The PDK used here is ASAP7 with modified .lib files: the timing, capacitance and power values were changed, while the .lef, .gds and wire RC files are unchanged. All results below are for the modified .lib, and differ from what the original PDK gives.

==> src/rtl/cpu_disp_pkg.sv <==
// Shared constants for the CPU debug display front panel: view count,
// seven-segment decode table and blank/off patterns.
package cpu_disp_pkg;

  localparam int VIEW_NUM = 8;
  localparam int VIEW_W   = 3;

  localparam logic [7:0] SEG_BLANK = 8'hFF;
  localparam logic [3:0] AN_OFF    = 4'hF;

  // Active-low {dp,g,f,e,d,c,b,a}; dp is always off.
  localparam logic [7:0] SEG_HEX [0:15] = '{
    8'hC0, 8'hF9, 8'hA4, 8'hB0, 8'h99, 8'h92, 8'h82, 8'hF8,
    8'h80, 8'h90, 8'h88, 8'h83, 8'hC6, 8'hA1, 8'h86, 8'h8E
  };

endpackage

==> src/rtl/key_debounce.sv <==
// Synchronizes and debounces one active-low key; pulses key_press for one
// cycle when the accepted level goes from released to pressed.
module key_debounce #(
  parameter int DEB_CNT = 1_000_000
) (
  input  logic clk,
  input  logic rst_n,
  input  logic key_in,
  output logic key_press
);

  localparam int CW = $clog2(DEB_CNT + 1);

  logic          sync1_q, sync2_q;
  logic          stable_q;
  logic [CW-1:0] cnt_q;
  logic          accept;

  assign accept    = (sync2_q != stable_q) && (cnt_q == CW'(DEB_CNT - 1));
  assign key_press = accept && stable_q;

  always_ff @(posedge clk or negedge rst_n) begin
    if (!rst_n) begin
      sync1_q  <= 1'b1;
      sync2_q  <= 1'b1;
      stable_q <= 1'b1;
      cnt_q    <= '0;
    end else begin
      sync1_q <= key_in;
      sync2_q <= sync1_q;
      if (sync2_q == stable_q) begin
        cnt_q <= '0;
      end else if (accept) begin
        stable_q <= sync2_q;
        cnt_q    <= '0;
      end else begin
        cnt_q <= cnt_q + 1'b1;
      end
    end
  end

endmodule

==> src/rtl/cpu_disp_ctrl.sv <==
// Front-panel controller: debounced keys step or auto-scroll the view select,
// and the selected 16-bit word is scanned onto a 4-digit seven-segment display.
module cpu_disp_ctrl
  import cpu_disp_pkg::*;
#(
  parameter int DEB_CNT  = 1_000_000,
  parameter int SCAN_CNT = 50_000,
  parameter int AUTO_CNT = 50_000_000
) (
  input  logic              clk,
  input  logic              rst_n,
  input  logic              key_next,
  input  logic              key_mode,
  input  logic [15:0]       dsp,
  output logic [VIEW_W-1:0] key_v,
  output logic              auto_mode,
  output logic [3:0]        seg_an,
  output logic [7:0]        seg_data
);

  localparam int AW = $clog2(AUTO_CNT + 1);
  localparam int SW = $clog2(SCAN_CNT + 1);

  logic next_ev, mode_ev;

  key_debounce #(.DEB_CNT(DEB_CNT)) u_deb_next (
    .clk      (clk),
    .rst_n    (rst_n),
    .key_in   (key_next),
    .key_press(next_ev)
  );

  key_debounce #(.DEB_CNT(DEB_CNT)) u_deb_mode (
    .clk      (clk),
    .rst_n    (rst_n),
    .key_in   (key_mode),
    .key_press(mode_ev)
  );

  logic [VIEW_W-1:0] key_v_q, key_v_d;
  logic              auto_q, auto_d;
  logic [AW-1:0]     atmr_q, atmr_d;
  logic [SW-1:0]     scnt_q, scnt_d;
  logic [1:0]        sidx_q, sidx_d;
  logic [3:0]        an_q, an_d;
  logic [7:0]        seg_q, seg_d;
  logic              auto_tick, step, scan_wrap;

  assign auto_tick = auto_q && (atmr_q == AW'(AUTO_CNT - 1));
  assign step      = next_ev || auto_tick;
  assign scan_wrap = (scnt_q == SW'(SCAN_CNT - 1));

  always_comb begin
    key_v_d = key_v_q;
    auto_d  = auto_q;
    atmr_d  = atmr_q;
    scnt_d  = scnt_q + 1'b1;
    sidx_d  = sidx_q;
    an_d    = ~(4'b0001 << sidx_q);
    seg_d   = SEG_HEX[dsp[{sidx_q, 2'b00} +: 4]];

    if (mode_ev) begin
      auto_d = ~auto_q;
    end

    // A key step or a mode toggle restarts the full auto interval.
    if (mode_ev || next_ev || auto_tick) begin
      atmr_d = '0;
    end else if (auto_q) begin
      atmr_d = atmr_q + 1'b1;
    end

    if (step) begin
      key_v_d = (key_v_q == VIEW_W'(VIEW_NUM - 1)) ? '0 : key_v_q + 1'b1;
    end

    if (scan_wrap) begin
      scnt_d = '0;
      sidx_d = sidx_q + 1'b1;
    end
  end

  always_ff @(posedge clk or negedge rst_n) begin
    if (!rst_n) begin
      key_v_q <= '0;
      auto_q  <= 1'b0;
      atmr_q  <= '0;
      scnt_q  <= '0;
      sidx_q  <= '0;
      an_q    <= AN_OFF;
      seg_q   <= SEG_BLANK;
    end else begin
      key_v_q <= key_v_d;
      auto_q  <= auto_d;
      atmr_q  <= atmr_d;
      scnt_q  <= scnt_d;
      sidx_q  <= sidx_d;
      an_q    <= an_d;
      seg_q   <= seg_d;
    end
  end

  assign key_v     = key_v_q;
  assign auto_mode = auto_q;
  assign seg_an    = an_q;
  assign seg_data  = seg_q;

endmodule
==> config.mk <==
export PLATFORM = asap7
export DESIGN_NAME = cpu_disp_ctrl
export DESIGN_NICKNAME = d
export VERILOG_FILES = /design/src/rtl/cpu_disp_pkg.sv /design/src/rtl/key_debounce.sv /design/src/rtl/cpu_disp_ctrl.sv
export SDC_FILE = /design/constraint.sdc
export NUM_CORES = 1
export LEC_CHECK = 0
export ABC_CLOCK_PERIOD_IN_PS = 750
export BUFFER_PORTS_ARGS = -buffer_cell BUFx2_ASAP7_75t_R
export CORE_MARGIN = 1
export CORE_UTILIZATION = 30
export CORNER = TC
export CTS_CLUSTER_DIAMETER = 50
export DETAILED_ROUTE_END_ITERATION = 8
export PLACE_DENSITY_LB_ADDON = 0.08
export SLEW_MARGIN = 20
export SYNTH_ARGS = -nofsm -noshare
export SYNTH_HDL_FRONTEND = slang
export SYNTH_SLANG_ARGS = --single-unit
export TC_NLDM_LIB_FILES = /design/modified/asap7sc7p5t_AO_RVT_TT_nldm_211120.lib /design/modified/asap7sc7p5t_INVBUF_RVT_TT_nldm_220122.lib /design/modified/asap7sc7p5t_OA_RVT_TT_nldm_211120.lib /design/modified/asap7sc7p5t_SIMPLE_RVT_TT_nldm_211120.lib /design/modified/asap7sc7p5t_SEQ_RVT_TT_nldm_220123.lib
export TNS_END_PERCENT = 100
==> constraint.sdc <==
# times in ps, capacitances in fF
create_clock -name clk -period 750 [get_ports clk]
set_clock_uncertainty 10 [all_clocks]
set_input_delay 0 -clock clk [delete_from_list [all_inputs] [get_ports clk]]
set_output_delay 0 -clock clk [all_outputs]
set_load 2 [all_outputs]
==> asap7_excerpts/config.mk <==
# Some lines of asap7/config.mk
# The design's config.mk overrides what is set with ?=.
export DONT_USE_CELLS          = *x1p*_ASAP7* *xp*_ASAP7*
export DONT_USE_CELLS          += SDF* ICG*
export IO_PLACER_H             ?= M4
export IO_PLACER_V             ?= M5
export MIN_ROUTING_LAYER       ?= M2
export MIN_CLK_ROUTING_LAYER   ?= M4
export MAX_ROUTING_LAYER       ?= M7
==> asap7_excerpts/tech.lef <==
# Some lines of asap7/lef/asap7_tech_1x_201209.lef
LAYER M1
  TYPE ROUTING ;
  DIRECTION VERTICAL ;
  PITCH 0.036 ;
  WIDTH 0.018 ;
END M1
LAYER M2
  TYPE ROUTING ;
  DIRECTION HORIZONTAL ;
  WIDTH 0.018 ;
  PITCH 0.045 0.036 ;
END M2
LAYER M3
  TYPE ROUTING ;
  DIRECTION VERTICAL ;
  PITCH 0.036 ;
  WIDTH 0.018 ;
END M3
LAYER M4
  TYPE ROUTING ;
  DIRECTION HORIZONTAL ;
  PITCH 0.048 ;
  WIDTH 0.024 ;
END M4
LAYER M5
  TYPE ROUTING ;
  DIRECTION VERTICAL ;
  PITCH 0.048 ;
  WIDTH 0.024 ;
END M5
LAYER M6
  TYPE ROUTING ;
  DIRECTION HORIZONTAL ;
  PITCH 0.064 ;
  WIDTH 0.032 ;
END M6
LAYER M7
  TYPE ROUTING ;
  DIRECTION VERTICAL ;
  PITCH 0.064 ;
  WIDTH 0.032 ;
  TYPE ROUTING ;
  DIRECTION VERTICAL ;
END M7
# Some lines of asap7/lef/asap7sc7p5t_28_R_1x_220121a.lef
SITE asap7sc7p5t
  CLASS CORE ;
  SIZE 0.054 BY 0.270 ;
END asap7sc7p5t
==> asap7_excerpts/setRC.tcl <==
# Some lines of asap7/setRC.tcl
# Resistance in kohm and capacitance in fF, per um of wire. Final timing uses extracted values instead.
set_layer_rc -layer M2 -resistance 4.62311E-02 -capacitance 1.84542E-01
set_layer_rc -layer M3 -resistance 3.63251E-02 -capacitance 1.53955E-01
set_layer_rc -layer M4 -resistance 2.03083E-02 -capacitance 1.89434E-01
set_layer_rc -layer M5 -resistance 1.93005E-02 -capacitance 1.71593E-01
set_layer_rc -layer M6 -resistance 1.18619E-02 -capacitance 1.76146E-01
set_layer_rc -layer M7 -resistance 1.25311E-02 -capacitance 1.47030E-01
set_wire_rc -signal -resistance 3.23151E-02 -capacitance 1.73323E-01
set_wire_rc -clock -resistance 5.13971E-02 -capacitance 1.44549E-01
==> asap7_excerpts/modified/cells.lib <==
/* modified .lib (not the original values) */
/* Excerpt of the modified library that the flow read. Cells: for some kinds of gate, the type with
   the most instances after synthesis of the first run. It also covers part of the worst setup path
   after layout of the first run. Delay tables are given for some arcs of that path, cut to the rows
   and columns near its slews and loads. Of an arc's conditions, only those that set its delay on
   the path are kept. The other tables are samples, cut to their first index points. Units and
   nominal conditions, the same in each file, are given once. Everything else is left out. */
/* /design/modified/asap7sc7p5t_AO_RVT_TT_nldm_211120.lib (modified) */
library (asap7sc7p5t_AO_RVT_TT_nldm_211120) {
  delay_model : table_lookup;
  capacitive_load_unit (1,ff);
  leakage_power_unit : "1pW";
  time_unit : "1ps";
  voltage_unit : "1V";
  nom_voltage : 0.7;
  lu_table_template (delay_template_7x7_x1) {
    variable_1 : input_net_transition;
    variable_2 : total_output_net_capacitance;
  }
  cell (AO211x2_ASAP7_75t_R) {
    area : 0.23328;
    leakage_power () {
      value : 118.292;
    }
    pin (Y) {
      direction : output;
      function : "(A1 * A2) + (B) + (C)";
      max_capacitance : 92.16;
      timing () {
        related_pin : "A1";
        timing_sense : positive_unate;
        timing_type : combinational;
        cell_rise (delay_template_7x7_x1) {
          index_1 ("5, 10");
          index_2 ("1.44, 2.88, 5.76");
          values ( \
            "31.2056, 35.6954, 43.3465", \
            "32.7891, 37.3053, 44.9584" \
          );
        }
      }
    }
    pin (A1) {
      direction : input;
      capacitance : 0.841326;
    }
    pin (A2) {
      direction : input;
      capacitance : 0.792723;
    }
    pin (B) {
      direction : input;
      capacitance : 0.762725;
    }
    pin (C) {
      direction : input;
      capacitance : 0.799678;
    }
  }
}
/* /design/modified/asap7sc7p5t_INVBUF_RVT_TT_nldm_220122.lib (modified) */
library (asap7sc7p5t_INVBUF_RVT_TT_nldm_211120) {
  lu_table_template (delay_template_7x7_x1) {
    variable_1 : input_net_transition;
    variable_2 : total_output_net_capacitance;
  }
  cell (BUFx2_ASAP7_75t_R) {
    area : 0.0729;
    leakage_power () {
      value : 145.976;
    }
    pin (Y) {
      direction : output;
      function : "A";
      max_capacitance : 92.16;
      timing () {
        related_pin : "A";
        timing_sense : positive_unate;
        timing_type : combinational;
        cell_rise (delay_template_7x7_x1) {
          index_1 ("5, 10");
          index_2 ("1.44, 2.88");
          values ( \
            "25.5373, 30.5371", \
            "28.2179, 33.1127" \
          );
        }
      }
    }
    pin (A) {
      direction : input;
      capacitance : 0.571679;
    }
  }
  cell (INVx1_ASAP7_75t_R) {
    area : 0.04374;
    leakage_power () {
      value : 31.7185;
    }
    pin (Y) {
      direction : output;
      function : "!A";
      max_capacitance : 46.08;
      timing () {
        related_pin : "A";
        timing_sense : negative_unate;
        timing_type : combinational;
        cell_rise (delay_template_7x7_x1) {
          index_1 ("5, 10");
          index_2 ("0.72, 1.44");
          values ( \
            "5.80201, 8.26665", \
            "7.30746, 9.75736" \
          );
        }
      }
    }
    pin (A) {
      direction : input;
      capacitance : 0.719116;
    }
  }
}
/* /design/modified/asap7sc7p5t_OA_RVT_TT_nldm_211120.lib (modified) */
library (asap7sc7p5t_OA_RVT_TT_nldm_211120) {
  lu_table_template (delay_template_7x7_x1) {
    variable_1 : input_net_transition;
    variable_2 : total_output_net_capacitance;
  }
  cell (OAI21x1_ASAP7_75t_R) {
    area : 0.11664;
    leakage_power () {
      value : 148.49;
    }
    pin (Y) {
      direction : output;
      function : "(!A1 * !A2) + (!B)";
      max_capacitance : 46.08;
      timing () {
        related_pin : "A1";
        timing_sense : negative_unate;
        timing_type : combinational;
        cell_rise (delay_template_7x7_x1) {
          index_1 ("5, 10, 20");
          index_2 ("0.72, 1.44, 2.88");
          values ( \
            "8.3686, 10.6769, 15.2581", \
            "9.59737, 11.9289, 16.539", \
            "12.1461, 14.5986, 19.2248" \
          );
        }
      }
    }
    pin (A1) {
      direction : input;
      capacitance : 1.37938;
    }
    pin (A2) {
      direction : input;
      capacitance : 1.1811;
    }
    pin (B) {
      direction : input;
      capacitance : 1.55086;
    }
  }
}
/* /design/modified/asap7sc7p5t_SIMPLE_RVT_TT_nldm_211120.lib (modified) */
library (asap7sc7p5t_SIMPLE_RVT_TT_nldm_211120) {
  lu_table_template (delay_template_7x7_x1) {
    variable_1 : input_net_transition;
    variable_2 : total_output_net_capacitance;
  }
  power_lut_template (power_template_7x7_x1) {
    variable_1 : input_transition_time;
    variable_2 : total_output_net_capacitance;
  }
  cell (AND2x2_ASAP7_75t_R) {
    area : 0.08748;
    pin (Y) {
      direction : output;
      function : "(A * B)";
      max_capacitance : 92.16;
      timing () {
        related_pin : "B";
        timing_sense : positive_unate;
        timing_type : combinational;
        cell_rise (delay_template_7x7_x1) {
          index_1 ("5, 10, 20");
          index_2 ("1.44, 2.88");
          values ( \
            "19.969, 23.6897", \
            "21.6733, 25.3868", \
            "24.8128, 28.499" \
          );
        }
      }
    }
    pin (A) {
      direction : input;
      capacitance : 0.43016;
    }
    pin (B) {
      direction : input;
      capacitance : 0.468427;
    }
  }
  cell (AND3x1_ASAP7_75t_R) {
    area : 0.08748;
    leakage_power () {
      value : 57.4332;
    }
    pin (Y) {
      direction : output;
      function : "(A * B * C)";
      max_capacitance : 46.08;
      internal_power () {
        related_pin : "C";
        rise_power (power_template_7x7_x1) {
          index_1 ("5, 10, 20");
          index_2 ("0.72, 1.44");
          values ( \
            "0.0990343, 0.103354", \
            "0.0957776, 0.0998997", \
            "0.0909765, 0.0947164" \
          );
        }
      }
    }
    pin (A) {
      direction : input;
      capacitance : 0.524882;
    }
    pin (B) {
      direction : input;
      capacitance : 0.492183;
    }
    pin (C) {
      direction : input;
      capacitance : 0.491538;
    }
  }
  cell (MAJx2_ASAP7_75t_R) {
    area : 0.13122;
    leakage_power () {
      value : 145.514;
    }
    pin (Y) {
      direction : output;
      function : "(A * B) + (A * C) + (B * C)";
      max_capacitance : 92.16;
      timing () {
        related_pin : "A";
        timing_sense : positive_unate;
        timing_type : combinational;
        cell_rise (delay_template_7x7_x1) {
          index_1 ("5, 10");
          index_2 ("1.44, 2.88");
          values ( \
            "28.3484, 33.3788", \
            "30.2782, 35.2985" \
          );
        }
      }
    }
    pin (A) {
      direction : input;
      capacitance : 0.687261;
    }
    pin (B) {
      direction : input;
      capacitance : 1.29687;
    }
    pin (C) {
      direction : input;
      capacitance : 1.10286;
    }
  }
  cell (NAND2x1_ASAP7_75t_R) {
    area : 0.08748;
    leakage_power () {
      value : 52.0042;
    }
    pin (Y) {
      direction : output;
      function : "(!A) + (!B)";
      max_capacitance : 46.08;
      timing () {
        related_pin : "A";
        timing_sense : negative_unate;
        timing_type : combinational;
        cell_rise (delay_template_7x7_x1) {
          index_1 ("5, 10, 20");
          index_2 ("0.72, 1.44");
          values ( \
            "8.92431, 11.4735", \
            "10.3995, 13.0324", \
            "13.5456, 16.1289" \
          );
        }
      }
      internal_power () {
        related_pin : "B";
        rise_power (power_template_7x7_x1) {
          index_1 ("5, 10, 20");
          index_2 ("0.72, 1.44");
          values ( \
            "0.176444, 0.183463", \
            "0.169503, 0.175002", \
            "0.162636, 0.16682" \
          );
        }
      }
    }
    pin (A) {
      direction : input;
      capacitance : 1.00008;
    }
    pin (B) {
      direction : input;
      capacitance : 1.00023;
    }
  }
  cell (NOR2x1_ASAP7_75t_R) {
    area : 0.08748;
    leakage_power () {
      value : 52.5202;
    }
    pin (Y) {
      direction : output;
      function : "(!A * !B)";
      max_capacitance : 46.08;
      timing () {
        related_pin : "A";
        timing_sense : negative_unate;
        timing_type : combinational;
        cell_rise (delay_template_7x7_x1) {
          index_1 ("5, 10, 20");
          index_2 ("0.72, 1.44, 2.88");
          values ( \
            "9.8759, 12.8614, 18.7428", \
            "11.4759, 14.4849, 20.3969", \
            "14.0162, 17.3645, 23.3082" \
          );
        }
      }
    }
    pin (A) {
      direction : input;
      capacitance : 0.991346;
    }
    pin (B) {
      direction : input;
      capacitance : 1.00701;
    }
  }
  cell (OR3x1_ASAP7_75t_R) {
    area : 0.08748;
    leakage_power () {
      value : 102.738;
    }
    pin (Y) {
      direction : output;
      function : "(A) + (B) + (C)";
      max_capacitance : 46.08;
      timing () {
        related_pin : "A";
        timing_sense : positive_unate;
        timing_type : combinational;
        cell_fall (delay_template_7x7_x1) {
          index_1 ("40, 80, 160");
          index_2 ("1.44, 2.88, 5.76");
          values ( \
            "53.9267, 62.2357, 76.5267", \
            "65.4017, 73.9456, 88.7708", \
            "82.0814, 90.8856, 105.427" \
          );
        }
      }
    }
    pin (A) {
      direction : input;
      capacitance : 0.520528;
    }
    pin (B) {
      direction : input;
      capacitance : 0.486695;
    }
    pin (C) {
      direction : input;
      capacitance : 0.486946;
    }
  }
  cell (OR5x1_ASAP7_75t_R) {
    area : 0.11664;
    pin (Y) {
      direction : output;
      function : "(A) + (B) + (C) + (D) + (E)";
      max_capacitance : 46.08;
      timing () {
        related_pin : "D";
        timing_sense : positive_unate;
        timing_type : combinational;
        cell_fall (delay_template_7x7_x1) {
          index_1 ("20, 40, 80, 160");
          index_2 ("2.88, 5.76");
          values ( \
            "82.9156, 99.3982", \
            "87.8377, 104.322", \
            "95.8224, 112.491", \
            "107.258, 124.361" \
          );
        }
      }
    }
    pin (A) {
      direction : input;
      capacitance : 0.454662;
    }
    pin (B) {
      direction : input;
      capacitance : 0.413307;
    }
    pin (C) {
      direction : input;
      capacitance : 0.411845;
    }
    pin (D) {
      direction : input;
      capacitance : 0.4124;
    }
    pin (E) {
      direction : input;
      capacitance : 0.445231;
    }
  }
  cell (TIEHIx1_ASAP7_75t_R) {
    area : 0.04374;
    leakage_power () {
      value : 0.815455;
    }
    pin (H) {
      direction : output;
      function : "1";
    }
  }
  cell (XNOR2x2_ASAP7_75t_R) {
    area : 0.16038;
    leakage_power () {
      value : 186.864;
    }
    pin (Y) {
      direction : output;
      function : "(A * B) + (!A * !B)";
      max_capacitance : 92.16;
    }
    pin (A) {
      direction : input;
      capacitance : 0.943475;
    }
    pin (B) {
      direction : input;
      capacitance : 0.912138;
    }
  }
  cell (XOR2x2_ASAP7_75t_R) {
    area : 0.16038;
    pin (Y) {
      direction : output;
      function : "(A * !B) + (!A * B)";
      max_capacitance : 92.16;
      timing () {
        related_pin : "B";
        timing_sense : negative_unate;
        timing_type : combinational;
        when : "A";
        cell_rise (delay_template_7x7_x1) {
          index_1 ("20, 40, 80, 160");
          index_2 ("1.44, 2.88");
          values ( \
            "30.9463, 34.0542", \
            "35.7649, 38.9267", \
            "42.6413, 45.7475", \
            "52.4359, 55.5636" \
          );
        }
      }
    }
    pin (A) {
      direction : input;
      capacitance : 0.893212;
    }
    pin (B) {
      direction : input;
      capacitance : 0.94287;
    }
  }
}
/* /design/modified/asap7sc7p5t_SEQ_RVT_TT_nldm_220123.lib (modified) */
library (asap7sc7p5t_SEQ_RVT_TT_nldm_220123) {
  lu_table_template (delay_template_7x7) {
    variable_1 : input_net_transition;
    variable_2 : total_output_net_capacitance;
  }
  power_lut_template (passive_power_template_7x1) {
    variable_1 : input_transition_time;
  }
  cell (DFFASRHQNx1_ASAP7_75t_R) {
    area : 0.37908;
    leakage_power () {
      value : 210.645;
    }
    pin (QN) {
      direction : output;
      function : "IQN";
      max_capacitance : 46.08;
      timing () {
        related_pin : "CLK";
        timing_sense : non_unate;
        timing_type : rising_edge;
        cell_fall (delay_template_7x7) {
          index_1 ("40, 80, 160");
          index_2 ("2.88, 5.76");
          values ( \
            "69.3968, 81.3544", \
            "76.7133, 88.6742", \
            "86.6899, 98.6512" \
          );
        }
      }
    }
    pin (CLK) {
      direction : input;
      capacitance : 0.486044;
      internal_power () {
        when : "(!D * !RESETN * !SETN * !QN)";
        rise_power (passive_power_template_7x1) {
          index_1 ("5, 10");
          values ( \
            "0.312406, 0.309006" \
          );
        }
      }
    }
    pin (D) {
      direction : input;
      capacitance : 0.589763;
    }
    pin (RESETN) {
      direction : input;
      capacitance : 0.776779;
    }
    pin (SETN) {
      direction : input;
      capacitance : 1.13342;
    }
    ff (IQN,IQNN) {
      clear : "!SETN";
      clocked_on : "CLK";
      next_state : "!D";
      preset : "!RESETN";
    }
  }
}
# results with the modified .lib
The excerpt's cells in the synthesized netlist of the first run
Instances and area: DFFASRHQNx1 (count 105, area 39.803 um^2); AND3x1 (count 50, area 4.374 um^2); NAND2x1 (count 47, area 4.112 um^2); INVx1 (count 42, area 1.837 um^2); OR3x1 (count 34, area 2.974 um^2); AND2x2 (count 32, area 2.799 um^2); OAI21x1 (count 20, area 2.333 um^2); XNOR2x2 (count 19, area 3.047 um^2); XOR2x2 (count 19, area 3.047 um^2); OR5x1 (count 16, area 1.866 um^2); NOR2x1 (count 11, area 0.962 um^2); BUFx2 (count 11, area 0.802 um^2); AO211x2 (count 6, area 1.400 um^2); MAJx2 (count 1, area 0.131 um^2); TIEHIx1 (count 1, area 0.044 um^2); types not in the excerpt (15) (count 81, area 8.398 um^2); total (count 495, area 77.930 um^2).

Worst setup path after layout of the first run, arc by arc
With extracted wires. A load is pins plus wire; the timer also models wire resistance, so a delay can differ from the table's value at that load.

Path kind: register to register. Clock arrival at the launching flip-flop: 105.9 ps.

Arcs: DFFASRHQNx1 (timing arc CLK to QN, transitions rise to fall, input wire delay 0.0 ps, input transition 46.2 ps, fanout 6, output load 4.87 fF, arc delay 78.6 ps, output arrival 184.5 ps); OR5x1 (timing arc D to Y, transitions fall to fall, input wire delay 0.3 ps, input transition 47.8 ps, fanout 7, output load 5.30 fF, arc delay 103.0 ps, output arrival 287.8 ps); OR4x1 (timing arc C to Y, transitions fall to fall, input wire delay 0.6 ps, input transition 68.9 ps, fanout 12, output load 10.86 fF, arc delay 119.7 ps, output arrival 408.1 ps); OR3x1 (timing arc A to Y, transitions fall to fall, input wire delay 2.3 ps, input transition 120.2 ps, fanout 3, output load 3.65 fF, arc delay 86.3 ps, output arrival 496.7 ps); XOR2x2 (timing arc B to Y, transitions fall to rise, input wire delay 0.2 ps, input transition 47.6 ps, fanout 1, output load 0.63 fF, arc delay 35.3 ps, output arrival 532.2 ps); AND2x2 (timing arc B to Y, transitions rise to rise, input wire delay 0.1 ps, input transition 8.1 ps, fanout 1, output load 0.68 fF, arc delay 19.0 ps, output arrival 551.3 ps).

Arrival time: 551.3 ps. Data required time: 829.5 ps. Setup slack: 278.1 ps.

# results with the modified .lib
==> summary.md, run 1 <==
The run finished with clean final reports. TritonCTS created 9 clock buffers. For the initial core utilization, the log shows 0.3050.

For the final hold violation count, the log shows 0. Cell type with the largest total area after synthesis: DFFASRHQNx1. The worst path arrival time came out at 551 ps. The register bit count reported by yosys is 105, and the count of H-tree levels built during CTS is 3.

Setup repair after global routing left no endpoint under its margin. For the final routed database, the setup TNS stands at 0 ps. For this design the static power due to leakage is 50.37 nW. For this run, the post-layout net count is 695. Traced cell by cell, the critical path runs through OR5x1 -> OR4x1 -> OR3x1 -> XOR2x2 -> AND2x2. The proportion of netlist area held by the largest area contributor came out at 0.5108.

The tools report the total of max-cap violations as 0. TritonCTS built the clock tree. The endpoint required time on the critical path was 829 ps; the minimum clock period after layout was 471.9 ps. The logs give 30 for the count of different cell masters after synthesis and 737 for the instance count after placement with tap cells included.

The share of flip-flops with an asynchronous set or reset came out at 1.000. The number of clock sinks is 105. The post-layout instance count excluding filler cells was 798. The clock network latency to the later pin of the worst-skew pair is 107 ps, and the number of pins with negative max-slew slack in the final report is 0. In this run the horizontal extent of the chip is 18.12 um. Entering global routing, the biggest net connects 67 pins.

The per-cell routed wire length was 1.716 um; the largest stage delay on the critical path was 120 ps. M2 global-route usage: 0.1218. Wire length of the first global-routing pass: 2.267 mm. At the pin with the least slew margin, the transition time is 213.9 ps. Counting the fill cells in the layout gives 1234. The first detailed-routing pass ran for 3 iterations. The logs give 2 for the largest buffer count on any clock path and 0 for the number of antenna diodes.

The violation count after the first detailed-routing iteration is 97. Cell family contributing the most delay on the critical path: simple AND/OR/NAND/NOR gates. The peak supply drop is 1.237 mV, and the number of global-route vias before repair is 4837.

The synthesized netlist occupies a cell area of 77.93 um2. The global-route track usage on M3 was 0.1066. Together, buffers and inverters on the worst path number 0. The post-route clock period utilization works out to 0.6292. The total area of multi-input combinational cells is 34.83 um2, and the final weighted congestion in routability-driven placement is 0.5483. The core region is 255.5 um2.

The count of buffers added on input and output ports is 34. For this run, the leading register cell type out of synthesis is DFFASRHQNx1. The average instance in the mapped netlist occupies 0.1574 um2. Yosys attributes the largest share of cell area to DFFASRHQNx1, AND3x1, NAND2x1.

The number of setup violations in the final report is 0. The share of cells above drive strength 1 is 0.3029. Number of I/O pins: 36.

Synthesis produced a netlist whose cell count is 495. The logs give 0.5108 for the fraction of the yosys area taken by sequential cells and 39.80 um2 for the footprint of the flip-flops and latches. The final core utilization is 0.3616, and the overflow left after global routing is 0. In this run the worst hold path is classified as primary input to asynchronous set/reset pin. Global-route track usage on M4: 0.01397. In this run the post-CTS setup repair buffer count came out at 0. After detailed routing, the total wire length is 1.369 mm.

Clock-pin slew on the worst setup and hold paths: 46 ps. The slowest stage of the critical path is the OR4x1 cell. Timing would allow up to 2119 MHz. Yosys synthesis warning count: 1. The busiest layer in global routing is M2.

The average vias per placed instance works out to 6.327. Die area: 328.2 um2. The standard-cell row count came out at 59. Startpoint type of the worst setup path: a flip-flop. The tools report the estimated wirelength of the detail-placed design as 952.2 um.

Headroom to the max-slew limit: 0.3314. The setup path with the least slack is of type flip-flop to flip-flop. After detailed placement, the total cell area comes to 87.22 um2. The power density normalized to cell area is 2650 nW/um2, and the growth of design area from synthesis to finish is 18.56%. CTS placed an instance of BUFx4 at the clock tree root. The largest fanout on the critical path is 12. With fillers left out, the area of the finished cells amounts to 92.39 um2.

For this run, design rule violations remaining after detail routing come to 0. The global-route usage over all layers was 0.05275; the count of vias placed by the detailed router was 5049. Measured along the y axis, the die boundary spans 18.12 um.

The endpoint class of the critical path is a flip-flop. In this run the remaining antenna-violating nets after routing total 0.
-- logic make-up (layout without fill, tap and decap cells) --
group	after synthesis	count (layout)	synth area share
flip-flops	105	105	0.5108
buffers and inverters	58	138	0.04172
XOR/XNOR	38	38	0.07820
adder cells (fa/ha/maj)	1	1	0.001684
AND/OR/NAND/NOR	247	247	0.2917
other	1	106	0.0005613
AO/OA/AOI/OAI	45	45	0.07540
-- layer usage --
| layer | routed length (um) | share of wire |
|---|---|---|
| M4 | 58 | 0.042 |
| M5 | 41 | 0.030 |
| M7 | 0 | 0 |
| M2 | 587 | 0.43 |
| M6 | 0 | 0 |
| M3 | 682 | 0.50 |
-- cell type report --
class / count / share of cell area
Sequential cell: 105 / 0.4308
Multi-Input combinational cell: 331 / 0.3770
Timing Repair Buffer: 80 / 0.06549
Tie cell: 106 / 0.05018
Tap cell: 118 / 0.03724
Inverter: 42 / 0.01988
Clock buffer: 13 / 0.01688
Clock inverter: 3 / 0.002525
-- state kept, by name, indices dropped and copies added, names as in the netlist --
| register | flops |
|---|---|
| atmr_q | 26 |
| auto_mode | 1 |
| key_v | 3 |
| scnt_q | 16 |
| seg_an | 4 |
| seg_data | 7 |
| sidx_q | 2 |
| u_deb_mode.cnt_q | 20 |
| u_deb_mode.stable_q | 1 |
| u_deb_mode.sync1_q | 1 |
| u_deb_mode.sync2_q | 1 |
| u_deb_next.cnt_q | 20 |
| u_deb_next.stable_q | 1 |
| u_deb_next.sync1_q | 1 |
| u_deb_next.sync2_q | 1 |
-- worst reg2reg max path, stage by stage (launching register included) --
cell and delay (ps):
DFFASRHQNx1 79, OR5x1 103, OR4x1 120, OR3x1 89
XOR2x2 35, AND2x2 19
-- Yosys cell counts (4+ instances only) --
| library cell | count |
|---|---|
| AND4x1 | 6 |
| NOR2x1 | 11 |
| OR3x1 | 34 |
| AND3x1 | 50 |
| OAI21x1 | 20 |
| INVx1 | 42 |
| NAND2x1 | 47 |
| OR2x2 | 22 |
| BUFx2 | 11 |
| AND2x2 | 32 |
| OR4x1 | 24 |
| AO211x2 | 6 |
| DFFASRHQNx1 | 105 |
| OR5x1 | 16 |
| OA211x2 | 7 |
| AO21x1 | 4 |
| XNOR2x2 | 19 |
| XOR2x2 | 19 |
-- power by group --
part           switching (mW)  internal (mW)  leakage, nW  total [mW]
logic                  0.0141         0.0112         36.8      0.0253
registers             0.00155          0.115         11.4       0.116
clock network          0.0571         0.0463         2.26       0.103
-- what timing repair did --
action                                  4_1_cts  5_1_grt
endpoints found under the setup margin        0        0
hold buffers                                 45        0
endpoints found under the hold margin        48        0
-- stage by stage --
| step | hold WS [ps] | power [mW] | setup slack (ps) |
|---|---|---|---|
| finish | 3.835 | 0.2449 | 278.1 |
| detailed placement | 4.305 | 0.1416 | 291.9 |
| global route | 3.076 | 0.2549 | 269.6 |
| CTS | 3.250 | 0.2482 | 280.8 |
| floorplan | -33.73 | 0.1336 | 315.8 |
| global placement | 4.587 | 0.1415 | 299.7 |
-- cell usage in the layout (no fill, tap or decap), drive strengths merged --
cell         n
BUF         93
DFFASRHQN  105
AOI21        3
OR2         22
XOR2        19
INV         45
NAND3        1
NAND2       47
AO211        6
AND5         3
AO21         4
TIEHI      106
OAI21       20
OA21         2
AND2        33
AND4         6
OR3         34
NOR2        11
OR5         16
AND3        50
OA211        7
MAJ          1
OA33         1
AO22         1
AOI22        1
OR4         24
XNOR2       19
-- path summary, 6_finish.rpt --
check                                   startpoint                   to  slack, ps  depth (start not counted)
worst min register to register  u_deb_mode.sync1_q   u_deb_mode.sync2_q         24                          1
worst max register to register           auto_mode           atmr_q[21]        278                          5
max in group asynchronous                    rst_n            seg_an[2]        604                          5
worst min-delay path                         rst_n  u_deb_next.cnt_q[2]          4                          5
worst max-delay path                     auto_mode           atmr_q[21]        278                          5
min in group clk                            dsp[8]          seg_data[2]         10                          6
Power figures use the tool's default switching activity.
==> run 2, diff against run 1 <==
--- a/config.mk
+++ b/config.mk
@@ -5,7 +5,7 @@
 export SDC_FILE = /design/constraint.sdc
 export NUM_CORES = 1
 export LEC_CHECK = 0
-export ABC_CLOCK_PERIOD_IN_PS = 750
+export ABC_CLOCK_PERIOD_IN_PS = 480
 export BUFFER_PORTS_ARGS = -buffer_cell BUFx2_ASAP7_75t_R
 export CORE_MARGIN = 1
 export CORE_UTILIZATION = 30
==> constraint.sdc (replaced) <==
# times in ps, capacitances in fF
create_clock -name clk -period 480 [get_ports clk]
set_clock_uncertainty 10 [all_clocks]
set_input_delay 0 -clock clk [delete_from_list [all_inputs] [get_ports clk]]
set_output_delay 0 -clock clk [all_outputs]
set_load 2 [all_outputs]
# results with the modified .lib
==> run 2 against run 1 <==
Against the previous run: utilization hardly changed; largest cell class unchanged; die area stayed put; critical path depth stayed put.
==> summary.md, run 2 (synthesized netlist as in run 1, its figures left out) <==
Overflow left after global routing: 0. The share of cells above drive strength 1 is 0.3019. For the pin with the worst max-slew slack, the measured transition is 132.7 ps.

The clock passes through at most 2 buffers. The count of H-tree levels built during CTS was 3. For the worst setup path, the data required time is 565 ps. Setup violations remaining at the end of the flow were counted as 0.

In this run the remaining antenna-violating nets after routing total 0. The final hold violation count is 0, and the headroom to the max-slew limit is 0.5852. The largest registers in the layout are atmr_q x26, u_deb_mode.cnt_q x20, u_deb_next.cnt_q x20. Max-cap violations in this run came to 0. CTS placed an instance of BUFx4 at the clock tree root. Number of antenna diodes: 0. TritonCTS created 9 clock buffers.

The first-pass detailed-route iteration total was 4; the final-layout setup total negative slack was 0 ps. The number of global-route vias before repair is 4895. Endpoint class of the critical path: a flip-flop. The run gives 739 as the instance count after placement with tap cells included.

The post-route clock period utilization was 0.9005. The tools report the total wirelength of the detailed-routed design as 1.398 mm. Per-cell routed wire length: 1.754 um. TritonCTS built the clock tree. After floorplanning, the core was sized to cover 255.5 um2. For the worst path arrival time, the log shows 517 ps.

The register with the most flip-flops in the final layout is atmr_q. The run gives 105 as the number of clock sinks. In this run the worst hold path is classified as primary input to asynchronous set/reset pin. Derived from the worst setup path, the maximum achievable clock frequency is 2314 MHz. The worst slack at placement was 54.70 ps; the number of buffer cells added on primary ports was 34. Leaving out fill and tap cells, the most frequent cell in the layout is TIEHIx1.

The first global-routing pass estimated 2.319 mm of wire. The later pin in the worst-skew pair is clocked with a latency of 112 ps. STA classifies the critical path startpoint as a flip-flop. In this design, the stage delay of the slowest critical-path cell is 107 ps. Initial core utilization: 0.3050. At the end of routability-driven placement, the weighted congestion stood at 0.5496. The average vias per placed instance was 6.299; the post-layout instance count excluding filler cells was 797. Number of I/O pins: 36.

The cell type of the slowest stage on the worst timing path is OR4x1. The logs give 0 for the number of post-CTS setup repair buffers and 0.05418 for the global-route usage over all layers. The peak supply drop is 1.556 mV, and the estimated wirelength of the detail-placed design is 966 um. Detailed routing placed a total of 703 um of wire on M3. The wire length on M4 was 59 um.

The first routing iteration left 97 violations. The static leakage is 49.93 nW. The floorplan has 59 rows. Once routing completed, OpenROAD measured the worst setup slack at 47.78 ps. The routed layout has 5020 vias. The critical path is of the flip-flop to flip-flop type. The clock-pin slew on the worst setup and hold paths works out to 52 ps. The logs give 694 for the final layout net count and 328.2 um2 for the die area. Measured along the y axis, the die boundary spans 18.12 um. The area growth from synthesis to layout is 18.62%. The run finished with clean final reports. The signal on the critical path passes through OR5x1 -> OR4x1 -> OR3x1 -> XOR2x2 -> AND2x2. The detailed router put a total of 593 um of wire on M2. Setup repair after global routing left no endpoint under its margin. Power density normalized to cell area: 4066 nW/um2.

The top cell types in the final layout, fill and taps aside, are TIEHIx1, DFFASRHQNx1, BUFx2. The number of flip-flops under the largest register name was 26. The largest fanout on the critical path is 12, and the largest net degree at the start of global routing is 37.

For the number of pins with negative max-slew slack in the final report, the log shows 0. The tightest hold path in the finished design has a slack of 1.807 ps. The remaining routing DRC violations was 0.

The width of the chip was 18.12 um. Minimum clock period after layout: 432.2 ps.
run 2: changes by cell type in the layout (fill, tap and decap cells not counted), sizes merged:
cell | previous run | this run
CKINVDC | 0 | 1
INV | 45 | 48
BUF | 93 | 88
run 2: metrics by stage:
step                instance area (um2)  utilization  power [mW]
finish                            92.44       0.3618      0.3759
detailed placement                87.45       0.3423      0.2218
global route                      92.44       0.3618      0.3904
CTS                               92.44       0.3618      0.3806
floorplan                         82.52            -      0.2088
global placement                  87.45       0.3423      0.2217
run 2: worst paths after layout:
path	depth (start not counted)	end	slack, ps	startpoint
worst max-delay path	5	atmr_q[21]	48	auto_mode
worst min-delay path	5	u_deb_next.cnt_q[18]	2	rst_n
worst max register to register	5	atmr_q[21]	48	auto_mode
worst min register to register	1	u_deb_next.sync2_q	29	u_deb_next.sync1_q
max in group asynchronous	5	u_deb_mode.sync1_q	393	rst_n
min in group clk	7	seg_data[5]	5	dsp[12]
run 2: worst max-delay path: cells and delay by family, from the launching register on:
family | cells | cell delay [ps]
simple gates | 4 | 290
flops | 1 | 80
xor+xnor | 1 | 36
run 2: cell type report:
| type | count | area, um2 |
|---|---|---|
| fill | 1262 | 163.0 |
| sequential | 105 | 39.80 |
| multi-input combinational | 331 | 34.83 |
| timing repair buffer | 79 | 6.065 |
| tie | 106 | 4.636 |
| tap | 118 | 3.441 |
| inverter | 42 | 1.837 |
| clock buffer | 9 | 0.9185 |
| clock inverter | 7 | 0.9040 |
run 2: metal layers:
metal,vias up,track usage,part of all wire
M1,1947,-,-
M5,0,0.01544,0.030
M4,45,0.01602,0.042
M7,-,0,0
M6,0,0,0
M3,146,0.1107,0.50
M2,2882,0.1227,0.42
run 2: timing repair:
action / CTS / global route
endpoints found under the setup margin: 0 / 0
hold buffers: 42 / 0
endpoints found under the hold margin: 104 / 0
run 2: where the power goes:
part	internal (mW)	total, mW	switching [mW]
Combinational	0.0176	0.0398	0.0221
Clock	0.0510	0.154	0.103
Sequential	0.179	0.182	0.00240
==> run 3, diff against run 2 <==
--- a/config.mk
+++ b/config.mk
@@ -5,6 +5,7 @@
 export SDC_FILE = /design/constraint.sdc
 export NUM_CORES = 1
 export LEC_CHECK = 0
+export ABC_AREA = 1
 export ABC_CLOCK_PERIOD_IN_PS = 480
 export BUFFER_PORTS_ARGS = -buffer_cell BUFx2_ASAP7_75t_R
 export CORE_MARGIN = 1
# results with the modified .lib
==> run 3 against run 2 <==
Against the previous run: global-route usage increased by 0.22 points; synthesized cell count increased by 45%; via count increased by 23%; die area increased by 22%.
==> summary.md, run 3 <==
The run finished with clean final reports. The worst slack at placement is 125.0 ps, and the wire length on M4 is 96 um. No sink is reached through more buffers than the 2 on the longest clock path. Minimum setup slack in the final design: 31.21 ps. More flip-flops sit in one register than any other, and that register is atmr_q. Height of the die: 19.99 um.

The commonest cells after synthesis are INVx1, NAND2x1, DFFASRHQNx1. STA puts the critical path data required time at 564 ps. Derived from the worst setup path, the maximum achievable clock frequency is 2228 MHz. The top flip-flop cell by instance count after synthesis is DFFASRHQNx1. After routing the design area is 112.8 um2. For the pin with the worst max-slew slack, the measured transition is 157.4 ps.

The run gives 125 as the violation count after the first detailed-routing iteration. The clock-pin slew on the worst setup and hold paths works out to 46 ps. Yosys synthesis warning count: 1. The most critical setup path has its startpoint at sidx_q[1].

The startpoint type of the worst setup path is a flip-flop. The tools report the post-detailed-placement cell area as 107.3 um2. The tools report the proportion of power drawn by flip-flops and latches as 0.469. The number of global-route vias before repair is 6096, and the final core utilization is 0.3532. The total net switching power was 0.1221 mW; the worst path arrival time was 533 ps. The fill cell total of the finished layout is 1579. The number of antenna diodes came out at 0. Clock latency on the worst-skew pair, taken at its later pin, is 110 ps.

The sequential cells in the finished layout cover a total of 39.80 um2. Of all nets on the critical path, the largest fanout is 6. In this run the count of I/O pins placed on the die edge is 36. Routed signal wires occupy layers up through M6. The origin of the critical flop-to-flop path is sidx_q[1]. After detailed routing, the wire length on M2 is 769 um. The combinational group share of total power is 0.113. The static leakage came out at 57.06 nW. The estimated wirelength of the detail-placed design came out at 1.310 mm.

The final weighted congestion in routability-driven placement was 0.5440; the final-layout setup total negative slack was 0 ps. The switching share of total power came out at 0.3163. Ranked by total cell area, the synthesized netlist is headed by DFFASRHQNx1, NAND2x1, NAND3x1.

The worst hold path belongs to the class primary input to asynchronous set/reset pin. The post-route clock period utilization works out to 0.9350. The biggest area contributor in the post-synthesis netlist is DFFASRHQNx1. The run gives 0 as the count of nets left with antenna violations after detail routing.

Wires add up to 1.788 mm. The detailed router placed 6156 vias in this run. Floorplan core area: 319.5 um2. For the fraction of the yosys area taken by sequential cells, the log shows 0.4099. The area growth from synthesis to layout is 16.20%.

The average cell area after synthesis was 0.1352 um2. The first global-routing pass estimated 2.935 mm of wire. For the overflow left after global routing, the log shows 0. The run gives 4 as the first-pass detailed-route iteration total. Entering global routing, the biggest net connects 62 pins.

The standard-cell row count was 66; the initial core utilization was 0.3039. The power density normalized to cell area is 3421 nW/um2. The largest registers in the layout are atmr_q x26, u_deb_mode.cnt_q x20, u_deb_next.cnt_q x20.

Number of buffer cells added on primary ports: 34. The critical path is of the flip-flop to flip-flop type. In this run the horizontal extent of the chip is 19.99 um.

The run gives 0.417 as the power share of the clock group. Counting flops and latches in the post-synthesis netlist gives 105. The netlist area before placement is 97.10 um2. Across the VDD grid, the largest voltage drop is 1.527 mV.

Synthesis handed over a netlist of 718 instances. The share of cells above drive strength 1 was 0.2205. The count of H-tree levels built during CTS was 3. Post-CTS timing repair inserted 0 buffers for setup.

Total length of routed M3 wires: 884 um. The proportion of netlist area held by the largest area contributor came out at 0.4099. TritonCTS built the clock tree. The most common cell after layout, fill and taps aside is INVx1. After detailed routing, the number of vias per cell comes to 5.874. For the headroom to the max-slew limit, the log shows 0.5080.

Leading cell type by number of instances after synthesis: INVx1. For the final hold violation count, the log shows 0. The clock root buffer master is BUFx4. The worst setup path is captured at a flip-flop. TritonCTS created 9 clock buffers.

The die area was 399.6 um2. Setup repair after global routing left no endpoint under its margin. The total of max-cap violations is 0, and the final hold slack is 7.240 ps. In the final layout, the multi-input gates occupy 49.63 um2.

The global-route usage over all layers is 0.05635, and the minimum clock period after layout is 448.8 ps. For this run, design rule violations remaining after detail routing come to 0. Setup violations remaining at the end of the flow were counted as 0. The share of flip-flops with an asynchronous set or reset is 1.000, and the count of different cell masters after synthesis is 29. Internal power consumption: 0.2639 mW.

The register with the most flip-flops in the layout has 26 of them. In the layout the commonest cells are INVx1, NAND2x1, TIEHIx1. The clock drives 105 sinks. The final layout contains 932 nets. Dividing the detail-routed wire length by the instance count gives 1.706 um. Number of pins with negative max-slew slack in the final report: 0.
[run 3: cell count changes after synthesis, moves of 8 or more]
| cell | delta |
|---|---|
| AND3x1 | -8 |
| AO21x1 | +12 |
| OR5x1 | -16 |
| OA21x2 | +11 |
| NOR2x1 | +65 |
| NOR3x1 | +12 |
| INVx1 | +99 |
| XOR2x2 | +14 |
| NAND3x1 | +51 |
| OR2x2 | -22 |
| OR4x1 | -23 |
| OR3x1 | -29 |
| XNOR2x2 | -17 |
| NAND2x1 | +73 |
[run 3: final timing paths]
kind,endpoint,slack (ps),cells after the start
min reg2reg,u_deb_next.sync2_q,26,1
max in group asynchronous,u_deb_next.sync1_q,345,5
max,seg_data[3],31,14
min in group clk,seg_data[1],18,10
max reg2reg,seg_data[3],31,14
min,atmr_q[3],7,5
[run 3: cells by family after synthesis]
kind of cell / count (synthesis) / share of synthesized area
AOI/OAI and AO/OA: 61 / 0.06742
xor gates and xnor gates: 35 / 0.05781
buffers and inverters: 157 / 0.07853
DFF: 105 / 0.4099
other: 1 / 0.0004505
and+or+nand+nor: 359 / 0.3859
[run 3: final cells by class]
type                       instances  share of cell area
clock inverter                     4            0.002455
sequential                       105              0.3528
clock buffer                      11             0.01253
multi-input combinational        455              0.4398
tap                              132             0.03411
timing repair buffer              90             0.06047
inverter                         145             0.05673
tie                              106             0.04109
[run 3: metrics by stage]
step                total power, mW  instances
finish                       0.3860       1048
floorplan                    0.2105        823
CTS                          0.3927       1048
global placement             0.2236        981
global route                 0.4023       1048
detailed placement           0.2239        981
[run 3: metal layers]
layer / vias to the layer above / track usage
M1: 2476 / -
M2: 3500 / 0.1262
M3: 155 / 0.1144
M4: 23 / 0.01882
M5: 2 / 0.01480
M6: 0 / 0
M7: - / 0
[run 3: what timing repair did]
action,CTS,global route
endpoints found under the setup margin,0,0
hold buffers,52,0
endpoints found under the hold margin,70,0
[run 3: worst max-delay path, cell delays in order, from the launching register on]
cell and delay, ps:
DFFASRHQNx1 77, INVx1 26, NOR2x1 38, NAND2x1 12
BUFx2 32, NAND3x1 13, BUFx2 29, BUFx2 45
INVx1 20, NAND2x1 12, BUFx2 36, OAI21x1 11
BUFx2 30, OAI21x1 10, BUFx2 31
[run 3: power groups by stage]
stage / clock network [mW] / registers (mW) / logic (mW)
after floorplan: 0 / 0.188 / 0.0223
after global placement: 0 / 0.188 / 0.0352
after detailed placement: 0 / 0.188 / 0.0355
after CTS: 0.167 / 0.181 / 0.0440
after global routing: 0.174 / 0.181 / 0.0467
final: 0.161 / 0.181 / 0.0438
